<file path="src/rtl/mem_fetch_pkg.sv">
// Shared definitions for the memory fetch engine: FSM states and default widths.
// The optional checksum output is enabled by defining MEM_FETCH_CHKSUM_EN.
package mem_fetch_pkg;

  localparam int DATA_WIDTH  = 32;
  localparam int ADDR_WIDTH  = 16;
  localparam int FIFO_DEPTH  = 16;
  localparam int MEM_LATENCY = 2;

  typedef enum logic [1:0] {
    IDLE  = 2'd0,
    FETCH = 2'd1,
    DRAIN = 2'd2
  } state_t;

endpackage

</file>
<file path="src/rtl/mem_fetch_if.sv">
// Command, memory-read and FIFO-write signals of the fetch engine.
// With MEM_FETCH_CHKSUM_EN defined the interface also carries chksum.
//
// Handshake semantics: start is a one-cycle command strobe taken only while
// busy is low. mem_req is a fire-and-forget read strobe (no ready); its data
// is valid exactly MEM_LATENCY cycles later. fifo_wr_en is a push with no
// back-pressure: the engine's credit counter guarantees the FIFO has room.
// fifo_pop is the downstream read enable and returns one credit when the
// FIFO is not empty.
interface mem_fetch_if #(
  parameter int DW = mem_fetch_pkg::DATA_WIDTH,
  parameter int AW = mem_fetch_pkg::ADDR_WIDTH
);
  logic          start;
  logic [AW-1:0] base_addr;
  logic [AW-1:0] length;
  logic          abort;
  logic          busy;
  logic          done;
  logic          mem_req;
  logic [AW-1:0] mem_addr;
  logic [DW-1:0] mem_rdata;
  logic          fifo_wr_en;
  logic [DW-1:0] fifo_wr_data;
  logic          fifo_pop;
`ifdef MEM_FETCH_CHKSUM_EN
  logic [DW-1:0] chksum;

  modport slave (
    input  start, base_addr, length, abort, mem_rdata, fifo_pop,
    output busy, done, mem_req, mem_addr, fifo_wr_en, fifo_wr_data, chksum
  );
  modport master (
    output start, base_addr, length, abort, mem_rdata, fifo_pop,
    input  busy, done, mem_req, mem_addr, fifo_wr_en, fifo_wr_data, chksum
  );
`else
  modport slave (
    input  start, base_addr, length, abort, mem_rdata, fifo_pop,
    output busy, done, mem_req, mem_addr, fifo_wr_en, fifo_wr_data
  );
  modport master (
    output start, base_addr, length, abort, mem_rdata, fifo_pop,
    input  busy, done, mem_req, mem_addr, fifo_wr_en, fifo_wr_data
  );
`endif
endinterface

</file>
<file path="src/rtl/mem_fetch_credit.sv">
// FIFO occupancy and in-flight read counters. A new read may be issued only
// while occupancy + in_flight is below the FIFO depth, so every outstanding
// read already owns a FIFO slot when its data returns.
module mem_fetch_credit
  import mem_fetch_pkg::*;
#(
  parameter int FIFO_DEPTH = mem_fetch_pkg::FIFO_DEPTH
) (
  input  logic                          clk,
  input  logic                          rst,
  input  logic                          issue_i,
  input  logic                          push_i,
  input  logic                          pop_i,
  output logic                          credit_ok_o,
  output logic [$clog2(FIFO_DEPTH):0]   in_flight_o
);
  localparam int CW = $clog2(FIFO_DEPTH) + 1;

  logic [CW-1:0] occ_q, occ_d;
  logic [CW-1:0] infl_q, infl_d;
  logic          pop_eff;
  logic [CW:0]   total;

  // Next counter values; a pop on an empty FIFO returns no credit.
  always_comb begin
    pop_eff = pop_i && (occ_q != '0);
    occ_d   = occ_q;
    infl_d  = infl_q;
    if (push_i && !pop_eff)      occ_d = occ_q + CW'(1);
    else if (!push_i && pop_eff) occ_d = occ_q - CW'(1);
    if (issue_i && !push_i)      infl_d = infl_q + CW'(1);
    else if (!issue_i && push_i) infl_d = infl_q - CW'(1);
    total = {1'b0, occ_q} + {1'b0, infl_q};
  end

  // Counter registers.
  always_ff @(posedge clk) begin
    if (rst) begin
      occ_q  <= '0;
      infl_q <= '0;
    end else begin
      occ_q  <= occ_d;
      infl_q <= infl_d;
    end
  end

  assign credit_ok_o = (total < (CW+1)'(FIFO_DEPTH));
  assign in_flight_o = infl_q;

endmodule

</file>
<file path="src/rtl/mem_fetch_ctrl.sv">
// Memory fetch engine: reads a contiguous block from a fixed-latency memory
// and pushes each word into the downstream FIFO, throttled by local credit.
// Defining MEM_FETCH_CHKSUM_EN adds an XOR checksum of all pushed words.
module mem_fetch_ctrl
  import mem_fetch_pkg::*;
#(
  parameter int DATA_WIDTH  = mem_fetch_pkg::DATA_WIDTH,
  parameter int ADDR_WIDTH  = mem_fetch_pkg::ADDR_WIDTH,
  parameter int FIFO_DEPTH  = mem_fetch_pkg::FIFO_DEPTH,
  parameter int MEM_LATENCY = mem_fetch_pkg::MEM_LATENCY
) (
  input  logic        clk,
  input  logic        rst,
  mem_fetch_if.slave  bus,
  output state_t      state_dbg_o
);
  localparam int CW = $clog2(FIFO_DEPTH) + 1;

  state_t                  state_q, state_d;
  logic [ADDR_WIDTH-1:0]   addr_q, addr_d;
  logic [ADDR_WIDTH-1:0]   remain_q, remain_d;
  logic                    done_q, done_d;
  logic                    issue;
  logic                    credit_ok;
  logic                    drain_empty;
  logic [CW-1:0]           in_flight;
  logic [MEM_LATENCY-1:0]  vld_q, vld_d;
  logic                    wr_en_q;
  logic [DATA_WIDTH-1:0]   wr_data_q;

  mem_fetch_credit #(
    .FIFO_DEPTH (FIFO_DEPTH)
  ) u_credit (
    .clk         (clk),
    .rst         (rst),
    .issue_i     (issue),
    .push_i      (wr_en_q),
    .pop_i       (bus.fifo_pop),
    .credit_ok_o (credit_ok),
    .in_flight_o (in_flight)
  );

  // Nothing is issued in DRAIN, so the block is empty once the read that is
  // being pushed this cycle (if any) was the last one outstanding.
  assign drain_empty = (in_flight == '0) || ((in_flight == CW'(1)) && wr_en_q);

  // Next-state, address/count and issue decode.
  always_comb begin
    state_d  = state_q;
    addr_d   = addr_q;
    remain_d = remain_q;
    done_d   = 1'b0;
    issue    = 1'b0;
    case (state_q)
      IDLE: begin
        if (bus.start) begin
          if (bus.length == '0) begin
            done_d = 1'b1;
          end else begin
            addr_d   = bus.base_addr;
            remain_d = bus.length;
            state_d  = FETCH;
          end
        end
      end
      FETCH: begin
        if (bus.abort) begin
          state_d = DRAIN;
        end else if (credit_ok) begin
          issue    = 1'b1;
          addr_d   = addr_q + ADDR_WIDTH'(1);
          remain_d = remain_q - ADDR_WIDTH'(1);
          if (remain_q == ADDR_WIDTH'(1)) state_d = DRAIN;
        end
      end
      DRAIN: begin
        if (drain_empty) begin
          state_d = IDLE;
          done_d  = 1'b1;
        end
      end
      default: state_d = IDLE;
    endcase
  end

  // Request-valid pipeline: bit i set means a read issued i+1 cycles ago.
  always_comb begin
    vld_d    = '0;
    vld_d[0] = issue;
    for (int i = 1; i < MEM_LATENCY; i++) vld_d[i] = vld_q[i-1];
  end

  // State, address, return pipeline and registered FIFO push.
  always_ff @(posedge clk) begin
    if (rst) begin
      state_q   <= IDLE;
      addr_q    <= '0;
      remain_q  <= '0;
      done_q    <= 1'b0;
      vld_q     <= '0;
      wr_en_q   <= 1'b0;
      wr_data_q <= '0;
    end else begin
      state_q  <= state_d;
      addr_q   <= addr_d;
      remain_q <= remain_d;
      done_q   <= done_d;
      vld_q    <= vld_d;
      wr_en_q  <= vld_q[MEM_LATENCY-1];
      if (vld_q[MEM_LATENCY-1]) wr_data_q <= bus.mem_rdata;
    end
  end

`ifdef MEM_FETCH_CHKSUM_EN
  logic [DATA_WIDTH-1:0] chksum_q;

  // Checksum restarts on an accepted command and folds in every pushed word.
  always_ff @(posedge clk) begin
    if (rst)                             chksum_q <= '0;
    else if (state_q == IDLE && bus.start) chksum_q <= '0;
    else if (wr_en_q)                    chksum_q <= chksum_q ^ wr_data_q;
  end

  assign bus.chksum = chksum_q;
`endif

  assign bus.busy         = (state_q != IDLE);
  assign bus.done         = done_q;
  assign bus.mem_req      = issue;
  assign bus.mem_addr     = addr_q;
  assign bus.fifo_wr_en   = wr_en_q;
  assign bus.fifo_wr_data = wr_data_q;
  assign state_dbg_o      = state_q;

endmodule
</file>
<file path="src/flat_wrapper.sv">
// flat-port wrapper written by rule: the top's interface ports become plain ports
module mem_fetch_ctrl_flat import mem_fetch_pkg::*;
#(
  parameter int DATA_WIDTH  = mem_fetch_pkg::DATA_WIDTH,
  parameter int ADDR_WIDTH  = mem_fetch_pkg::ADDR_WIDTH,
  parameter int FIFO_DEPTH  = mem_fetch_pkg::FIFO_DEPTH,
  parameter int MEM_LATENCY = mem_fetch_pkg::MEM_LATENCY
)
  (clk, rst, state_dbg_o, bus_start, bus_base_addr, bus_length, bus_abort, bus_mem_rdata, bus_fifo_pop, bus_busy, bus_done, bus_mem_req, bus_mem_addr, bus_fifo_wr_en, bus_fifo_wr_data);
  mem_fetch_if bus_i ();
  input  logic clk;
  input  logic rst;
  output state_t state_dbg_o;
  input wire logic [$bits(bus_i.start)-1:0] bus_start;
  input wire logic [$bits(bus_i.base_addr)-1:0] bus_base_addr;
  input wire logic [$bits(bus_i.length)-1:0] bus_length;
  input wire logic [$bits(bus_i.abort)-1:0] bus_abort;
  input wire logic [$bits(bus_i.mem_rdata)-1:0] bus_mem_rdata;
  input wire logic [$bits(bus_i.fifo_pop)-1:0] bus_fifo_pop;
  output wire logic [$bits(bus_i.busy)-1:0] bus_busy;
  output wire logic [$bits(bus_i.done)-1:0] bus_done;
  output wire logic [$bits(bus_i.mem_req)-1:0] bus_mem_req;
  output wire logic [$bits(bus_i.mem_addr)-1:0] bus_mem_addr;
  output wire logic [$bits(bus_i.fifo_wr_en)-1:0] bus_fifo_wr_en;
  output wire logic [$bits(bus_i.fifo_wr_data)-1:0] bus_fifo_wr_data;
  assign bus_i.start = bus_start;
  assign bus_i.base_addr = bus_base_addr;
  assign bus_i.length = bus_length;
  assign bus_i.abort = bus_abort;
  assign bus_i.mem_rdata = bus_mem_rdata;
  assign bus_i.fifo_pop = bus_fifo_pop;
  assign bus_busy = bus_i.busy;
  assign bus_done = bus_i.done;
  assign bus_mem_req = bus_i.mem_req;
  assign bus_mem_addr = bus_i.mem_addr;
  assign bus_fifo_wr_en = bus_i.fifo_wr_en;
  assign bus_fifo_wr_data = bus_i.fifo_wr_data;
  mem_fetch_ctrl #(.DATA_WIDTH(DATA_WIDTH), .ADDR_WIDTH(ADDR_WIDTH), .FIFO_DEPTH(FIFO_DEPTH), .MEM_LATENCY(MEM_LATENCY)) u_core (.clk(clk), .rst(rst), .bus(bus_i), .state_dbg_o(state_dbg_o));
endmodule
</file>
<file path="config.mk">
export PLATFORM = ihp-sg13g2
export DESIGN_NAME = mem_fetch_ctrl_flat
export DESIGN_NICKNAME = d
export VERILOG_FILES = /design/src/rtl/mem_fetch_pkg.sv /design/src/rtl/mem_fetch_if.sv /design/src/rtl/mem_fetch_credit.sv /design/src/rtl/mem_fetch_ctrl.sv /design/src/flat_wrapper.sv
export SDC_FILE = /design/constraint.sdc
export NUM_CORES = 1
export LEC_CHECK = 0
export ABC_AREA = 1
export BUFFER_PORTS_ARGS = -buffer_cell sg13g2_buf_2
export CAP_MARGIN = 10
export CORE_MARGIN = 30
export CORE_UTILIZATION = 54
export DETAILED_ROUTE_END_ITERATION = 7
export PLACE_DENSITY = 0.92
export SYNTH_ARGS = -nofsm -noshare
export SYNTH_HDL_FRONTEND = slang
export SYNTH_SLANG_ARGS = --single-unit
</file>
<file path="constraint.sdc">
create_clock -name clk -period 1.6 [get_ports clk]
set_input_delay 0.08 -clock clk [delete_from_list [all_inputs] [get_ports clk]]
set_output_delay 0.08 -clock clk [all_outputs]
set_load 0.05 [all_outputs]
</file>
# After elaboration in Yosys (flattened, before gate mapping)
# Cells that the tools add are included.
# word_totals
inputBits,69
ff_bits,80
# op_classes
magnitude_cmp,1
addsub,7
n_reduce_logical,20
mux,28
eq_ne,11
# ops
op,count
16-bit two-way mux,8
16-bit case mux with 2 select lines,2
5-bit two-way mux,4
"16-bit by 1-bit adder with 16-bit output, second input constant",1
"16-bit by 1-bit == test with 1-bit output, second input constant",1
16-bit zero test,1
"16-bit by 1-bit subtractor with 16-bit output, second input constant",1
2-bit two-way mux,6
"5-bit by 1-bit adder with 5-bit output, second input constant",2
5-bit AND reduction,2
"5-bit by 1-bit subtractor with 5-bit output, second input constant",2
2-bit nonzero test,4
5-bit by 5-bit adder with 6-bit output,1
1-bit logical AND,6
"6-bit by 5-bit < comparator with 1-bit output, second input constant",1
1-bit two-way mux,6
"2-bit != test, second input constant",3
"3-bit by 2-bit != test with 1-bit output, second input constant",2
2-bit case mux with 3 select lines,1
"5-bit by 1-bit == test with 1-bit output, second input constant",1
5-bit zero test,1
5-bit nonzero test,1
"2-bit by 1-bit != test with 1-bit output, second input constant",2
1-bit zero test,3
other kinds (5),5

# Logic depth before layout (Yosys ltp)
# Gate-level depths: netlist of the first run.
# depth
depth_word,9
depth_mapped,15
mapped_depth_nobuf,12

# Cells and area by module
# Synthesis of the first run repeated with hierarchy kept, for this count alone.
# unflattened
cells_unflattened,537
hier_area_um2,7961.5
# by_module_without_submodules
mod,instances,area_per_inst_um2,cells_per_inst
mem_fetch_ctrl,1,6675.1,442
mem_fetch_credit,1,1286.4,95

# Worst setup path after synthesis of the first run
# Ideal clock, no wire load.
# synth_path
path_kind,register to register
from,register u_core.state_q[0] (netlist: u_core.state_dbg_o[0])
to,register u_core.addr_q[2] (netlist: u_core.bus.mem_addr[2])
slack_ns,-0.160
stages_incl_launch_ff,14
arrival_ns,1.631
path_buffers,4
cell_sequence,dfrbpq_1 buf_4 nor2_1 inv_1 nor3_1 and2_1 nand4_1 nand2_1 inv_1 and3_1 buf_1 buf_1 buf_1 a21oi_1
# synth_between
elab_chain_len,3
# synth_lines
item,line_no,text
from (decl),mem_fetch_ctrl.sv:19,"state_t state_q, state_d;"
from (signal assigned),mem_fetch_ctrl.sv:104,state_q <= state_d;
2-bit by 1-bit == test with 1-bit output or 2-bit zero test (tied branches),mem_fetch_ctrl.sv:54,case (state_q)
2-bit by 1-bit != test with 1-bit output (no source line) (tied with other cells),-,
5-bit AND reduction (no source line),-,
to (signal assigned),mem_fetch_ctrl.sv:105,addr_q <= addr_d;
to (decl),mem_fetch_ctrl.sv:20,"logic [ADDR_WIDTH-1:0] addr_q, addr_d;"
# Several ways; a longest one is shown, not always the timed one.
# A chain may end at the register's enable or synchronous reset.

# Worst setup path after layout of the first run
# layout_path
from,register u_core.remain_q[0]
to,register u_core.remain_q[12]
# layout_between
elab_chain_len,4
# layout_lines
item,line_no,text
from (decl),mem_fetch_ctrl.sv:21,"logic [ADDR_WIDTH-1:0] remain_q, remain_d;"
from (signal assigned),mem_fetch_ctrl.sv:106,remain_q <= remain_d;
16-bit by 1-bit subtractor with 16-bit output,mem_fetch_ctrl.sv:72,remain_d = remain_q - ADDR_WIDTH'(1);
16-bit two-way mux,mem_fetch_ctrl.sv:69,end else if (credit_ok) begin
16-bit two-way mux,mem_fetch_ctrl.sv:67,if (bus.abort) begin
16-bit case mux with 2 select lines,mem_fetch_ctrl.sv:54,
# Every way passes these cells. The select of a mux whose other input is x is not followed.

==> results of run 1 <==
## power groups by stage
stage | registers [mW] | clock network, mW | logic (mW)
global placement | 3.23 | 0 | 1.20
global route | 3.25 | 1.54 | 1.54
detailed placement | 3.24 | 0 | 1.25
floorplan | 3.36 | 0 | 0.750
finish | 3.23 | 1.42 | 1.41
CTS | 3.22 | 1.44 | 1.32
## path summary, 6_finish.rpt
kind,from,to
worst max register to register,u_core.remain_q[0],u_core.remain_q[12]
worst max-delay path,u_core.remain_q[0],u_core.remain_q[12]
worst min-delay path,bus_length[6],u_core.remain_q[6]
worst min register to register,u_core.vld_q[0],u_core.vld_q[1]
## cell families (layout without fill, tap and decap cells)
group                  after synthesis  count (layout)  share of synthesized area [%]
flip-flops                          80              80                          49.66
AND/OR/NAND/NOR                    167             167                          18.37
other                                1              80                        0.09196
AO/OA/AOI/OAI                      188             188                          22.07
buffers and inverters              107             333                          8.529
XOR/XNOR                             7               7                          1.287
## sequential cells by signal, summed over array words and instances, names as in the netlist
register / count
u_core.bus.fifo_wr_data: 32
u_core.bus.mem_addr: 16
u_core.remain_q: 16
u_core.u_credit.in_flight_o: 5
u_core.u_credit.occ_q: 5
u_core.state_dbg_o: 2
u_core.vld_q: 2
u_core.bus.done: 1
u_core.bus.fifo_wr_en: 1
## layout make-up
type / instances / area (um2)
tie cells: 80 / 580.6
repair buffers: 225 / 2259
clock buffers: 32 / 500.8
multi-input cells: 362 / 3333
fillers: 571 / 3094
inverters: 76 / 422.8
flip-flops and latches: 80 / 3928
## timing repair
item                                   4_1_cts  5_1_grt
hold buffers                                42        0
setup endpoints to repair                    0       32
gates resized for setup                      0       17
setup buffers                                0        7
endpoints found under the hold margin       44        0
## worst max-delay path: stages, from the launching register on
cell	delay (ns)
dfrbpq_1	0.22
nor3_2	0.14
nand2_2	0.08
nor2_2	0.10
nand3_1	0.13
nor2_2	0.10
nand2b_2	0.10
nor3_2	0.12
and2_1	0.12
nand2b_1	0.08
a21oi_1	0.07
nor3_1	0.11
## per-layer routing
| metal | track usage, % | up-vias |
|---|---|---|
| Metal1 | - | 2419 |
| Metal2 | 22.14 | 2271 |
| Metal3 | 14.19 | 257 |
| Metal4 | 0.4127 | 0 |
| Metal5 | 0 | - |
## stage by stage
stage	TNS, ns	area (um2)	hold slack (ns)	std cells	setup WS [ns]
5_1_grt	-0.02145	11020	0.007137	855	-0.02145
6_report	0	11020	0.01278	855	0.09159
3_5_place_dp	0	9722	0.2499	774	0.02897
2_1_floorplan	0	8482	0.1795	629	0.01243
3_3_place_gp	0	9722	0.2455	774	0.1286
4_1_cts	0	10910	0.001816	848	0.002369
## cell usage after synthesis
| master | count | area [um2] |
|---|---|---|
| nor3_2 | 5 | 81.65 |
| nor2_2 | 2 | 21.77 |
| nand2_2 | 2 | 21.77 |
| a21o_1 | 2 | 25.40 |
| buf_8 | 1 | 23.59 |
| inv_2 | 2 | 14.52 |
| buf_4 | 2 | 29.03 |
| xor2_1 | 2 | 29.03 |
| and2_1 | 4 | 36.29 |
| buf_1 | 28 | 203.2 |
| a221oi_1 | 4 | 58.06 |
| and3_1 | 3 | 38.10 |
| nand2b_1 | 20 | 181.4 |
| nor2b_2 | 1 | 12.70 |
| nand3_1 | 15 | 136.1 |
| nor4_1 | 5 | 54.43 |
| a21oi_1 | 95 | 861.8 |
| a22oi_1 | 4 | 43.39 |
| inv_1 | 74 | 402.8 |
| nand4_1 | 7 | 76.20 |
| nor2b_1 | 9 | 81.65 |
| nor2_1 | 39 | 283.0 |
| o21ai_1 | 83 | 753.0 |
| dfrbpq_1 | 80 | 3919 |
| xnor2_1 | 5 | 72.58 |
| nor3_1 | 14 | 127.0 |
| nand2_1 | 41 | 297.6 |
| tiehi | 1 | 7.258 |
==> summary.txt, run 1 <==
DRC: 0
Peak VDD IR: 7272 uV
Skew final: 0.005022 ns
N_taps: 0
Worst slew pin tran: 0.2640 ns
CTS Buffer Depth: 2
Via count: 4947
Drt pass-1 iters: 4
Setup crit start kind: flip-flop
Failing checks: max-fanout violations
Initial Util: 55.91%
Routed wl Metal4: 1359 um
FMAX: 663.0 MHz
HP Class: primary input to flip-flop
R2R setup slack: 0.09 ns
Vias in the first global route: 4938
Cts bufs inserted: 17
P per Cell Area: 549.2 nW/um2
# diodes: 0
PortBufs: 122
CP Capture Type: flip-flop
CP arrival: 1.70 ns
Clock power share: 23.4%
Initial DRC count: 296
Commonest non-fill, non-tap cell in the layout: buf_2
Layout cell share with drive strength beyond 1: 20.47%
GP Congestion: 0.5880
Max Cap Viol: 0
Leak pwr: 278.0 nW
Final wirelength: 22120 um
Largest net degree at the start of global routing: 17
Pins over their fanout limit: 1
P_sw: 1.613 mW
Max Slew Vio Count: 0
Tcrit/Tclk final: 94.28%
Worst Path Required: 1.80 ns
Routed wl Metal3: 10020 um
Die ar.: 32720 um2
Top Ports: 123
H-tree depth: 4
Combinational Power Share: 23.2%
Fin util: 78.09%
Net Sw Frac: 26.64%
Nets: 911
Synthesized flop and latch total: 80
Sequential power share: 53.3%
Wire length per cell: 25.87 um
Hold Path Stages: 4
Layout area overhead: 39.68%
Synth unique cells: 28
Most frequent cells in the layout: buf_2 (127), a21oi_1 (94), o21ai_1 (83)
Die Y: 180.9 um
Routed vias/inst: 5.786
Status: finished, violations left
Clk slew on worst S/H paths: 0.04 ns
Gr usage total: 8.958%
Antenna-violating nets left: 0
Final Hold Fails: 0
First-pass GRT wire length: 33800 um
Setup Viol. Count Final: 0
Core Rows: 31
CTS tree: built
Post-synthesis cell count: 550
Worst skew pair latency: 0.33 ns
Root Buffer: buf_4
Overall Power: 6.055 mW
Sink Count: 80
Slew headroom: 89.47%
Die width: 180.9 um
Max Fanout on Critical Path: 5
Syn_area_per_cell: 14.35 um2
Worst reg2reg path depth: 11
Final min period: 1.508 ns
Crit path kind: flip-flop to flip-flop
Pint: 4.441 mW
Cell area after synthesis: 7893 um2
Initial antenna violation count: 0
Grt ovf: 0
Core Box Area: 14120 um2
DP HPWL: 16080 um
Metal2 WL: 10750 um
Uppermost layer routed: Metal4
Register area share after synthesis: 49.66%
Yosys Warn Count: 1
Note: power is estimated with default switching activity, not from simulation.
==> run 2: changes to the inputs <==
--- a/config.mk
+++ b/config.mk
@@ -11,6 +11,8 @@
 export CORE_MARGIN = 30
 export CORE_UTILIZATION = 54
 export DETAILED_ROUTE_END_ITERATION = 7
+export GPL_ROUTABILITY_DRIVEN = 0
+export MAX_ROUTING_LAYER = Metal4
 export PLACE_DENSITY = 0.92
 export SYNTH_ARGS = -nofsm -noshare
 export SYNTH_HDL_FRONTEND = slang
==> summary.txt, run 2 (synthesis gave the netlist of run 1 again) <==
Status: finished, violations left
Failing checks: max-fanout violations
Metal2 WL: 10850 um (+1.0%)
CP Capture Type: flip-flop
# diodes: 0 (unchanged)
Non-Filler Instances: 855 (unchanged)
Setup crit start kind: flip-flop
H-tree depth: 4 (unchanged)
Overall Power: 6.058 mW (about the same)
CP top delay family: simple AND/OR/NAND/NOR gates
CP arrival: 1.70 ns (about the same)
Hold_ws: 0.01744 ns (+0.004659 ns)
Peak VDD IR: 7224 uV (-0.66%)
Clk slew on worst S/H paths: 0.03 ns (about the same)
Via count: 4907 (-0.81%)
DP HPWL: 16080 um (unchanged)
Cts bufs inserted: 17 (unchanged)
Final min period: 1.509 ns (+0.0002273 ns)
Slew headroom: 89.32% (-0.15 points)
Die ar.: 32720 um2 (unchanged)
Max Cap Viol: 0 (unchanged)
Wire length per cell: 25.87 um (about the same)
Setup Viol. Count Final: 0 (unchanged)
PortBufs: 122 (unchanged)
Drt pass-1 iters: 5 (+1)
Worst path cell trace: nor3_2 > nand2_2 > nor2_2 > nand3_1 > nor2_2 > nand2b_2 > nor3_2 > and2_1 > nand2b_1 > a21oi_1 > nor3_1
Root Buffer: buf_4
Layout area overhead: 39.68% (unchanged)
Top Ports: 123 (unchanged)
Initial DRC count: 298 (+0.68%)
Worst skew pair latency: 0.33 ns (about the same)
Routed vias/inst: 5.739 (-0.81%)
Core Rows: 31 (unchanged)
Core Box Area: 14120 um2 (unchanged)
FMAX: 662.9 MHz (about the same)
Die Y: 180.9 um (unchanged)
Critical-path top delay cell: dfrbpq_1
Max Fanout on Critical Path: 5 (unchanged)
HP Class: primary input to flip-flop
Inst Count DP: 774 (unchanged)
Worst Path Required: 1.79 ns (about the same)
Vias in the first global route: 4938 (unchanged)
Largest net degree at the start of global routing: 17 (unchanged)
Routed wl Metal3: 9991 um (-0.26%)
Routed wl Metal4: 1276 um (-6.1%)
Initial Util: 55.91% (unchanged)
Finished Cell Area: 11020 um2 (unchanged)
Layout cell share with drive strength beyond 1: 20.47% (unchanged)
Crit path kind: flip-flop to flip-flop
DP Worst Slack: 0.02897 ns (unchanged)
Initial antenna violation count: 0 (unchanged)
Most frequent cells in the layout: buf_2 (127), a21oi_1 (94), o21ai_1 (83)
First-pass GRT wire length: 34000 um (+0.57%)
Final worst setup slack: 0.09137 ns (-0.0002273 ns)
Area post-placement: 9722 um2 (unchanged)
DRC: 0 (unchanged)
CTS tree: built
Commonest non-fill, non-tap cell in the layout: buf_2
P per Cell Area: 549.5 nW/um2 (about the same)
Critical Path Max Stage Delay: 0.22 ns (about the same)
Final Hold Fails: 0 (unchanged)
Die width: 180.9 um (unchanged)
Leak pwr: 278.0 nW (unchanged)
Tcrit/Tclk final: 94.29% (about the same)
N_taps: 0 (unchanged)
Sink Count: 80 (unchanged)
Max Slew Vio Count: 0 (unchanged)
Skew final: 0.005601 ns (+0.0005783 ns)
Worst slew pin tran: 0.2677 ns (+0.003742 ns)
Number of flip-flops under the largest register name: 32 (unchanged)
Antenna-violating nets left: 0 (unchanged)
Nets: 911 (unchanged)
CTS Buffer Depth: 2 (unchanged)
Pins over their fanout limit: 1 (unchanged)
WP buf/inv: 0 (unchanged)
Gr usage total: 12.42% (+3.5 points)
Final wirelength: 22120 um (about the same)
Grt ovf: 0 (unchanged)
run 2: cell counts in the layout (fill, tap and decap cells not counted):
Identical to the previous run, type by type.
run 2: metal layers:
layer   vias to the layer above  track usage [%]  part of all wire, %
Metal1                     2417                -                    -
Metal2                     2257            22.24                   49
Metal3                      233            14.17                   45
Metal4                        0           0.3727                  5.8
Metal5                        -                -                    0
run 2: worst register-to-register path: stages (launching register included):
cell	delay (ns)
dfrbpq_1	0.22
nor3_2	0.14
nand2_2	0.08
nor2_2	0.10
nand3_1	0.14
nor2_2	0.11
nand2b_2	0.10
nor3_2	0.12
and2_1	0.12
nand2b_1	0.08
a21oi_1	0.07
nor3_1	0.11
run 2: path summary, 6_finish.rpt:
path / endpoint / slack [ns] / start / cells after the start
worst min-delay path: u_core.remain_q[6] / 0.02 / bus_length[6] / 4
worst min register to register: u_core.vld_q[1] / 0.27 / u_core.vld_q[0] / 1
worst max register to register: u_core.remain_q[12] / 0.09 / u_core.remain_q[0] / 11
worst max-delay path: u_core.remain_q[12] / 0.09 / u_core.remain_q[0] / 11
run 2: layout make-up:
cell class | count | area (um2)
multi-input cells | 362 | 3333
flip-flops and latches | 80 | 3928
repair buffers | 225 | 2259
inverters | 76 | 422.8
fillers | 571 | 3094
tie cells | 80 | 580.6
clock buffers | 32 | 500.8
run 2: where the power goes:
part	internal, mW	switching, mW	total, mW
clock	0.858	0.561	1.42
sequential	3.05	0.175	3.23
combinational	0.528	0.881	1.41
total	4.44	1.62	6.06
run 2: timing repair:
action	4_1_cts	5_1_grt
hold buffers	42	0
setup buffers	0	7
hold endpoints to repair	44	0
gates resized for setup	0	17
endpoints found under the setup margin	0	32
run 2: per-stage QoR:
stage | util [%] | setup TNS, ns
finish | 78.09 | 0
global route | 78.09 | -0.02076
CTS | 77.27 | 0
detailed placement | 68.86 | 0
global placement | 68.86 | 0
floorplan | - | 0
==> run 3: changes to the inputs <==
--- a/config.mk
+++ b/config.mk
@@ -5,15 +5,15 @@
 export SDC_FILE = /design/constraint.sdc
 export NUM_CORES = 1
 export LEC_CHECK = 0
-export ABC_AREA = 1
 export BUFFER_PORTS_ARGS = -buffer_cell sg13g2_buf_2
 export CAP_MARGIN = 10
 export CORE_MARGIN = 30
-export CORE_UTILIZATION = 54
+export CORE_UTILIZATION = 55
 export DETAILED_ROUTE_END_ITERATION = 7
 export GPL_ROUTABILITY_DRIVEN = 0
 export MAX_ROUTING_LAYER = Metal4
-export PLACE_DENSITY = 0.92
+export PLACE_DENSITY = 0.93
+export SETUP_SLACK_MARGIN = 0.5
 export SYNTH_ARGS = -nofsm -noshare
 export SYNTH_HDL_FRONTEND = slang
 export SYNTH_SLANG_ARGS = --single-unit
==> summary.txt, run 3 <==
Status: finished, violations left
Failing checks: max-fanout violations
Slew headroom: 89.62% (+0.30 points)
Pins over their fanout limit: 1 (unchanged)
Synth top area share: 47.14% (-2.5 points)
First-pass GRT wire length: 36900 um (+8.5%)
DP Worst Slack: 0.1013 ns (+0.07229 ns)
Overall Power: 5.871 mW (-3.1%)
Routed wl Metal4: 2089 um (+64%)
Gr usage total: 13.33% (+0.91 points)
Post-synthesis cell count: 545 (-0.91%)
Most frequent cells in the layout: buf_2 (140), buf_1 (84), tiehi (80)
Crit path kind: flip-flop to flip-flop
Hold_ws: 0.01469 ns (-0.002752 ns)
Synthesized flop and latch total: 80 (unchanged)
Via count: 5331 (+8.6%)
Core Box Area: 14810 um2 (+4.9%)
Setup Viol. Count Final: 0 (unchanged)
DP HPWL: 16410 um (+2.0%)
Non-Filler Instances: 879 (+2.8%)
Max Fanout on Critical Path: 5 (unchanged)
Uppermost layer routed: Metal4
Tcrit/Tclk final: 88.36% (-5.9 points)
Combinational Power Share: 23.0% (-0.3 points)
Largest net degree at the start of global routing: 17 (unchanged)
Most numerous cell in the Yosys netlist: dfrbpq_1
Number of flip-flops under the largest register name: 32 (unchanged)
Area post-placement: 9930 um2 (+2.1%)
Die width: 182.9 um (+1.1%)
Drt pass-1 iters: 5 (unchanged)
Max Cap Viol: 0 (unchanged)
CP Capture Type: flip-flop
Die ar.: 33470 um2 (+2.3%)
Max Slew Vio Count: 0 (unchanged)
Cell taking the most area after synthesis: dfrbpq_1
Leak pwr: 288.8 nW (+3.9%)
Initial antenna violation count: 0 (unchanged)
Fin Setup TNS: 0 ns (unchanged)
Yosys Warn Count: 1 (unchanged)
Initial Util: 56.15% (+0.25 points)
Vias in the first global route: 5098 (+3.2%)
Synth cell count leaders: dfrbpq_1 (80), a21oi_1 (72), nand2_1 (68), o21ai_1 (50)
Inst Count DP: 754 (-2.6%)
Top Ports: 123 (unchanged)
Prevailing post-synth register cell: dfrbpq_1
Worst slew pin tran: 0.2602 ns (-0.007591 ns)
Final min period: 1.414 ns (-0.09486 ns)
Worst Path Required: 1.81 ns (+0.02 ns)
Root Buffer: buf_4
Clk slew on worst S/H paths: 0.04 ns (about the same)
Layout area overhead: 42.73%
RSZ-0062 raised after global routing: true
Synth unique cells: 36 (+29%)
Sequential power share: 52.8% (-0.5 points)
CTS Buffer Depth: 2 (unchanged)
Worst reg2reg path depth: 8 (-3)
Area contributors post-synth: dfrbpq_1 (47%), a21oi_1 (7.9%), nand2_1 (5.9%)
N_taps: 0 (unchanged)
Sink Count: 80 (unchanged)
Net Sw Frac: 24.35% (-2.3 points)
Finished Cell Area: 11870 um2 (+7.6%)
Skew final: 0.004217 ns (-0.001384 ns)
Core Rows: 32 (+3.2%)
PortBufs: 122 (unchanged)
Final wirelength: 24990 um (+13%)
Setup crit start kind: flip-flop
# diodes: 0 (unchanged)
H-tree depth: 4 (unchanged)
CTS tree: built
FMAX: 707.3 MHz (+6.7%)
Antenna-violating nets left: 0 (unchanged)
Grt ovf: 0 (unchanged)
Initial DRC count: 380 (+28%)
Cell area after synthesis: 8314 um2 (+5.3%)
DRC: 0 (unchanged)
Peak VDD IR: 8621 uV (+19%)
Die Y: 182.9 um (+1.1%)
Nets: 936 (+2.7%)
Clock power share: 24.2% (+0.8 points)
P per Cell Area: 494.7 nW/um2 (-10%)
Hold Path Stages: 5 (+1)
Final worst setup slack: 0.1862 ns (+0.09486 ns)
Wire length per cell: 28.43 um (+9.9%)
HP Class: primary input to flip-flop
Syn_area_per_cell: 15.25 um2 (+6.3%)
Cts bufs inserted: 17 (unchanged)
Final Hold Fails: 0 (unchanged)
Worst skew pair latency: 0.34 ns (about the same)
Routed wl Metal3: 10310 um (+3.2%)
Pint: 4.441 mW (about the same)
Commonest non-fill, non-tap cell in the layout: buf_2
P_sw: 1.430 mW (-12%)
CP arrival: 1.63 ns (-0.07 ns)
Routed vias/inst: 6.065 (+5.7%)
Register area share after synthesis: 47.14% (-2.5 points)
Metal2 WL: 12590 um (+16%)
Fin util: 80.15% (+2.1 points)
Layout cell share with drive strength beyond 1: 25.03% (+4.6 points)
[run 3: changes by cell type after synthesis, sizes merged, moves of 6 or more]
cell / before / now
a221oi: 4 / 11
buf: 31 / 44
or2: 0 / 6
a21oi: 95 / 74
mux2: 0 / 7
o21ai: 83 / 50
nand2b: 20 / 44
nor3: 19 / 9
nand2: 43 / 70
inv: 76 / 22
nor4: 5 / 13
[run 3: cell type report]
class                           instances  area (um2)
Sequential cell                        80        3954
Multi-Input combinational cell        398        3888
Fill cell                             537        2939
Timing Repair Buffer                  268        2830
Tie cell                               80       580.6
Clock buffer                           31       493.5
Inverter                               22       119.8
[run 3: cells by family after synthesis]
family / synth area share (%)
compound gates: 17.57
xor+xnor: 1.921
buf+inv: 7.290
flops: 47.14
mux: 1.528
other cells: 0.08730
simple gates: 24.47
[run 3: final timing paths]
check / start / endpoint / slack [ns]
setup / recovery: u_core.u_credit.occ_q[2] / u_core.bus.mem_addr[11] / 0.19
hold / removal: bus_base_addr[2] / u_core.bus.mem_addr[2] / 0.01
setup reg to reg: u_core.u_credit.occ_q[2] / u_core.bus.mem_addr[11] / 0.19
hold reg to reg: u_core.vld_q[0] / u_core.vld_q[1] / 0.28
[run 3: timing repair]
action | in CTS | in global routing
hold buffers | 43 | 1
setup endpoints to repair | 44 | 60
resized for setup | 41 | 21
pin swaps | 38 | 25
endpoints found under the hold margin | 43 | 1
setup buffers | 35 | 15
[run 3: worst max-delay path, stage by stage, from the launching register on]
cell	delay (ns)
dfrbpq_2	0.21
nand2_2	0.07
a221oi_1	0.19
buf_2	0.16
a21o_2	0.15
a21o_2	0.18
buf_2	0.14
o21ai_1	0.09
nor2_1	0.09
[run 3: routing by layer]
layer,up-vias,track usage [%]
Metal1,2507,-
Metal5,-,-
Metal2,2478,25.22
Metal4,0,0.8209
Metal3,346,13.81
[run 3: power groups by stage]
stage	logic (mW)	clock network (mW)	registers, mW
CTS	1.19	1.42	3.09
detailed placement	0.928	0	3.11
floorplan	0.690	0	3.15
global route	1.43	1.50	3.11
global placement	0.886	0	3.10
finish	1.35	1.42	3.10
